===== src/rtl/shift_detection.sv =====
`default_nettype none
// ============================================================================
// Module   : shift_detection
// Purpose  : Serial pattern detector with registered, overlapping detect flag.
//            Define SHIFT_DETECTION_COUNT_EN to add a saturating match counter.
// Revision : 1.0 - initial release
// ============================================================================
module shift_detection #(
  parameter int                 PAT_LEN = 4,
  parameter logic [PAT_LEN-1:0] PATTERN = 4'b0110
) (
  input  logic        clk,
  input  logic        rst_n,
  input  logic        din,
  output logic        dout
`ifdef SHIFT_DETECTION_COUNT_EN
  ,
  output logic [15:0] match_cnt
`endif
);

  localparam int                  c_fill_w    = $clog2(PAT_LEN + 1);
  localparam logic [c_fill_w-1:0] c_fill_full = c_fill_w'(PAT_LEN);

  generate
    if ((PAT_LEN < 2) || (PAT_LEN > 32)) begin : g_bad_pat_len
      $error("shift_detection: PAT_LEN must be within 2..32");
    end
  endgenerate

  logic [PAT_LEN-1:0]  r_hist;
  logic [c_fill_w-1:0] r_fill;
  logic                r_dout;
  logic                w_match;

  // The fill guard keeps reset-zero history bits from completing a match.
  assign w_match = (r_hist == PATTERN) && (r_fill == c_fill_full);

  always_ff @(posedge clk or negedge rst_n) begin
    if (!rst_n) begin
      r_hist <= '0;
      r_fill <= '0;
      r_dout <= 1'b0;
    end else begin
      r_hist <= {r_hist[PAT_LEN-2:0], din};
      if (r_fill != c_fill_full) begin
        r_fill <= r_fill + c_fill_w'(1);
      end
      r_dout <= w_match;
    end
  end

  assign dout = r_dout;

`ifdef SHIFT_DETECTION_COUNT_EN
  logic [15:0] r_cnt;

  always_ff @(posedge clk or negedge rst_n) begin
    if (!rst_n) begin
      r_cnt <= 16'h0000;
    end else if (w_match && (r_cnt != 16'hFFFF)) begin
      r_cnt <= r_cnt + 16'd1;
    end
  end

  assign match_cnt = r_cnt;
`endif

endmodule
`default_nettype wire


===== config.mk =====
export PLATFORM = asap7
export DESIGN_NAME = shift_detection
export DESIGN_NICKNAME = d
export VERILOG_FILES = /design/src/rtl/shift_detection.sv
export SDC_FILE = /design/constraint.sdc
export NUM_CORES = 1
export LEC_CHECK = 0
export ABC_CLOCK_PERIOD_IN_PS = 440
export BUFFER_PORTS_ARGS = -buffer_cell BUFx3_ASAP7_75t_R
export CAP_MARGIN = 10
export CORE_AREA = 1 1 5.1 5.3
export CORNER = TC
export CTS_CLUSTER_DIAMETER = 30
export DETAILED_ROUTE_END_ITERATION = 7
export DIE_AREA = 0 0 6.1 6.3
export SYNTH_ARGS = -nofsm -noshare
export SYNTH_HDL_FRONTEND = slang
export SYNTH_SLANG_ARGS = --single-unit

===== constraint.sdc =====
# times in ps, capacitances in fF
create_clock -name clk -period 440 [get_ports clk]
set_clock_uncertainty 5 [all_clocks]
set_input_delay 44 -clock clk [delete_from_list [all_inputs] [get_ports clk]]
set_output_delay 44 -clock clk [all_outputs]
set_load 0.5 [all_outputs]

==> metrics.csv <==
metric;value;unit
outcome;finished, final reports clean;
place_congestion;0.457;
drv_cap;0;
dieHeight;6.30;um
relSlewSlack;85.6;%
p_leak;0.00327;uW
fmax;5810;MHz
drt_iter0_drc;4;
ys_warn_count;1;
vdd_drop_max;751;uV
cts_made_buffers;3;
finalPower;32.1;uW
hold_ws;9.28;ps
m2_usage;4.78;%
wl;50;um
hold_violations;0;
cp_slowest_cell;DFFASRHQNx1;
grt_max_degree;9;
drc_errors;0;
clkLatencyLatePin;37;ps
dp_hpwl;38.6;um
start_util;25.1;%
design.die.area;38.4;sq um
finalSetupViolCount;0;
fp-row-count;15;
setup_tns;0;ps
synth_area;4.11;sq um
power.density;5420;mW/mm^2
cts_tree;built;
wire_per_inst;0.758;um
ctsResizeCount;0;
ys_seq_area_share;73.8;%
antenna_left;0;
track_usage;2.26;%
grt_busiest_layer;M2;
io_pins;4;
end_kind;flop;
worstSetupStartpointType;flop;
nets;41;
die_x;6.10;um
m3_usage;2.85;%
grt_pass1_vias;221;
cp-endpoint;dout;
grt_overflow;0;
rsz0062_at_grt;false;
min_period;172;ps
critical_path.max_fanout;3;
hold_path_class;in -> async;
dr.pass1.iters;2;
syn_area_per_cell;0.196;sq um
grt_pass1_wl;97;um
required;454;ps
area_growth;44.0;%
clock-sinks;8;
core_area;16.4;sq um
r2r_start;r_fill[2];
synth_cell_types;10;
diodes;0;
cts-htree-levels;1;
synth_cells;21;
vias;222;
r2r_cells;3;
synth_seq_cells;8;
cp.arrival;186;ps
path_cells;INVx1, AND4x1, AND4x2;
crit_type;reg -> reg;
layout-drive-gt1-share;36.1;%
drv_slew;0;
min_period_over_period;39.1;%
fillerInstances;93;
clk_pin_slew;15;ps
cpPeakStageDelay;69;ps
ff2ff_setup_slack;268;ps
viasPerCell;3.36;
io_buffers;3;
root_buffer;BUFx2;
use_m4;2.06;%
crit_start;r_fill[2];
r2r-end;dout;
clockBufferDepth;2;
worst_pin_slew;46.1;ps
[kinds of logic after synthesis]
family          count (synthesis)  share of synthesized area, %
compound gates                  1                          2.48
xor+xnor                        2                          7.80
buf+inv                         6                          7.45
flops                           8                          73.8
other cells                     1                          1.06
simple gates                    3                          7.45
[worst min-delay path by stage]
| stage | endpoint | slack [ps] | depth (start not counted) |
|---|---|---|---|
| 3_5_place_dp | r_hist[3] | 35 | 1 |
| 5_1_grt | r_hist[2] | 7 | 2 |
| 6_report | r_hist[2] | 9 | 2 |
| 2_1_floorplan | dout | 18 | 0 |
| 3_3_place_gp | r_hist[2] | 35 | 1 |
| 4_1_cts | r_hist[0] | 1 | 1 |
[synthesized netlist by cell type (all sizes together)]
cell       instances  area share (%)
NOR2               1             2.1
AND4               2             5.3
INV                6             7.4
TIEHI              1             1.1
DFFASRHQN          8              74
XOR2               1             3.9
XNOR2              1             3.9
OA21               1             2.5
[worst max-delay path: cells and delay by family (launching register included)]
| kind | cells | cell delay (ps) |
|---|---|---|
| DFF | 1 | 69 |
| and+or+nand+nor | 2 | 66 |
| buffers and inverters | 1 | 15 |
[metal layers]
metal | routed length [um] | up-vias
M2 | 20 | 121
M7 | 0 | -
M6 | 0 | 0
M3 | 21 | 12
M5 | 2 | 0
M4 | 5 | 6
M1 | - | 83
[through the flow]
step	cells	setup WS (ps)	area [sq um]	utilization (%)
2_1_floorplan	28	274	4.42	-
3_3_place_gp	61	270	5.55	33.9
3_5_place_dp	61	268	5.55	33.9
4_1_cts	65	267	5.85	35.6
5_1_grt	66	262	5.92	36.1
6_report	66	268	5.92	36.1
[power breakdown]
group          total (uW)  internal, uW  switching (uW)  leakage (uW)
clock                13.7          6.95            6.76      0.000205
sequential           16.2          15.9           0.313       0.00135
combinational        2.20         0.914            1.28       0.00171
[state kept, by name (all words and copies together) (netlist names)]
register	flops
r_hist	4
dout	1
r_fill	3
[what timing repair did]
action	4_1_cts	5_1_grt
hold buffers	1	1
setup buffers	0	0
setup endpoints to repair	0	0
hold endpoints to repair	8	1
[area by class of cell]
class | count | area (sq um) | area share (%)
Clock buffer | 3 | 0.219 | 3.69
Inverter | 6 | 0.306 | 5.17
Multi-Input combinational cell | 6 | 0.729 | 12.3
Sequential cell | 8 | 3.03 | 51.2
Tap cell | 30 | 0.875 | 14.8
Tie cell | 8 | 0.350 | 5.91
Timing Repair Buffer | 5 | 0.408 | 6.90
[cells in the final DEF (no fill, tap or decap)]
cell type	count
NOR2x1	1
INVx4	1
DFFASRHQNx1	8
BUFx2	5
AND4x2	1
TIEHIx1	8
INVx1	5
OA21x2	1
XOR2x2	1
BUFx3	3
AND4x1	1
XNOR2x2	1
(Power assumes the default switching activity.)
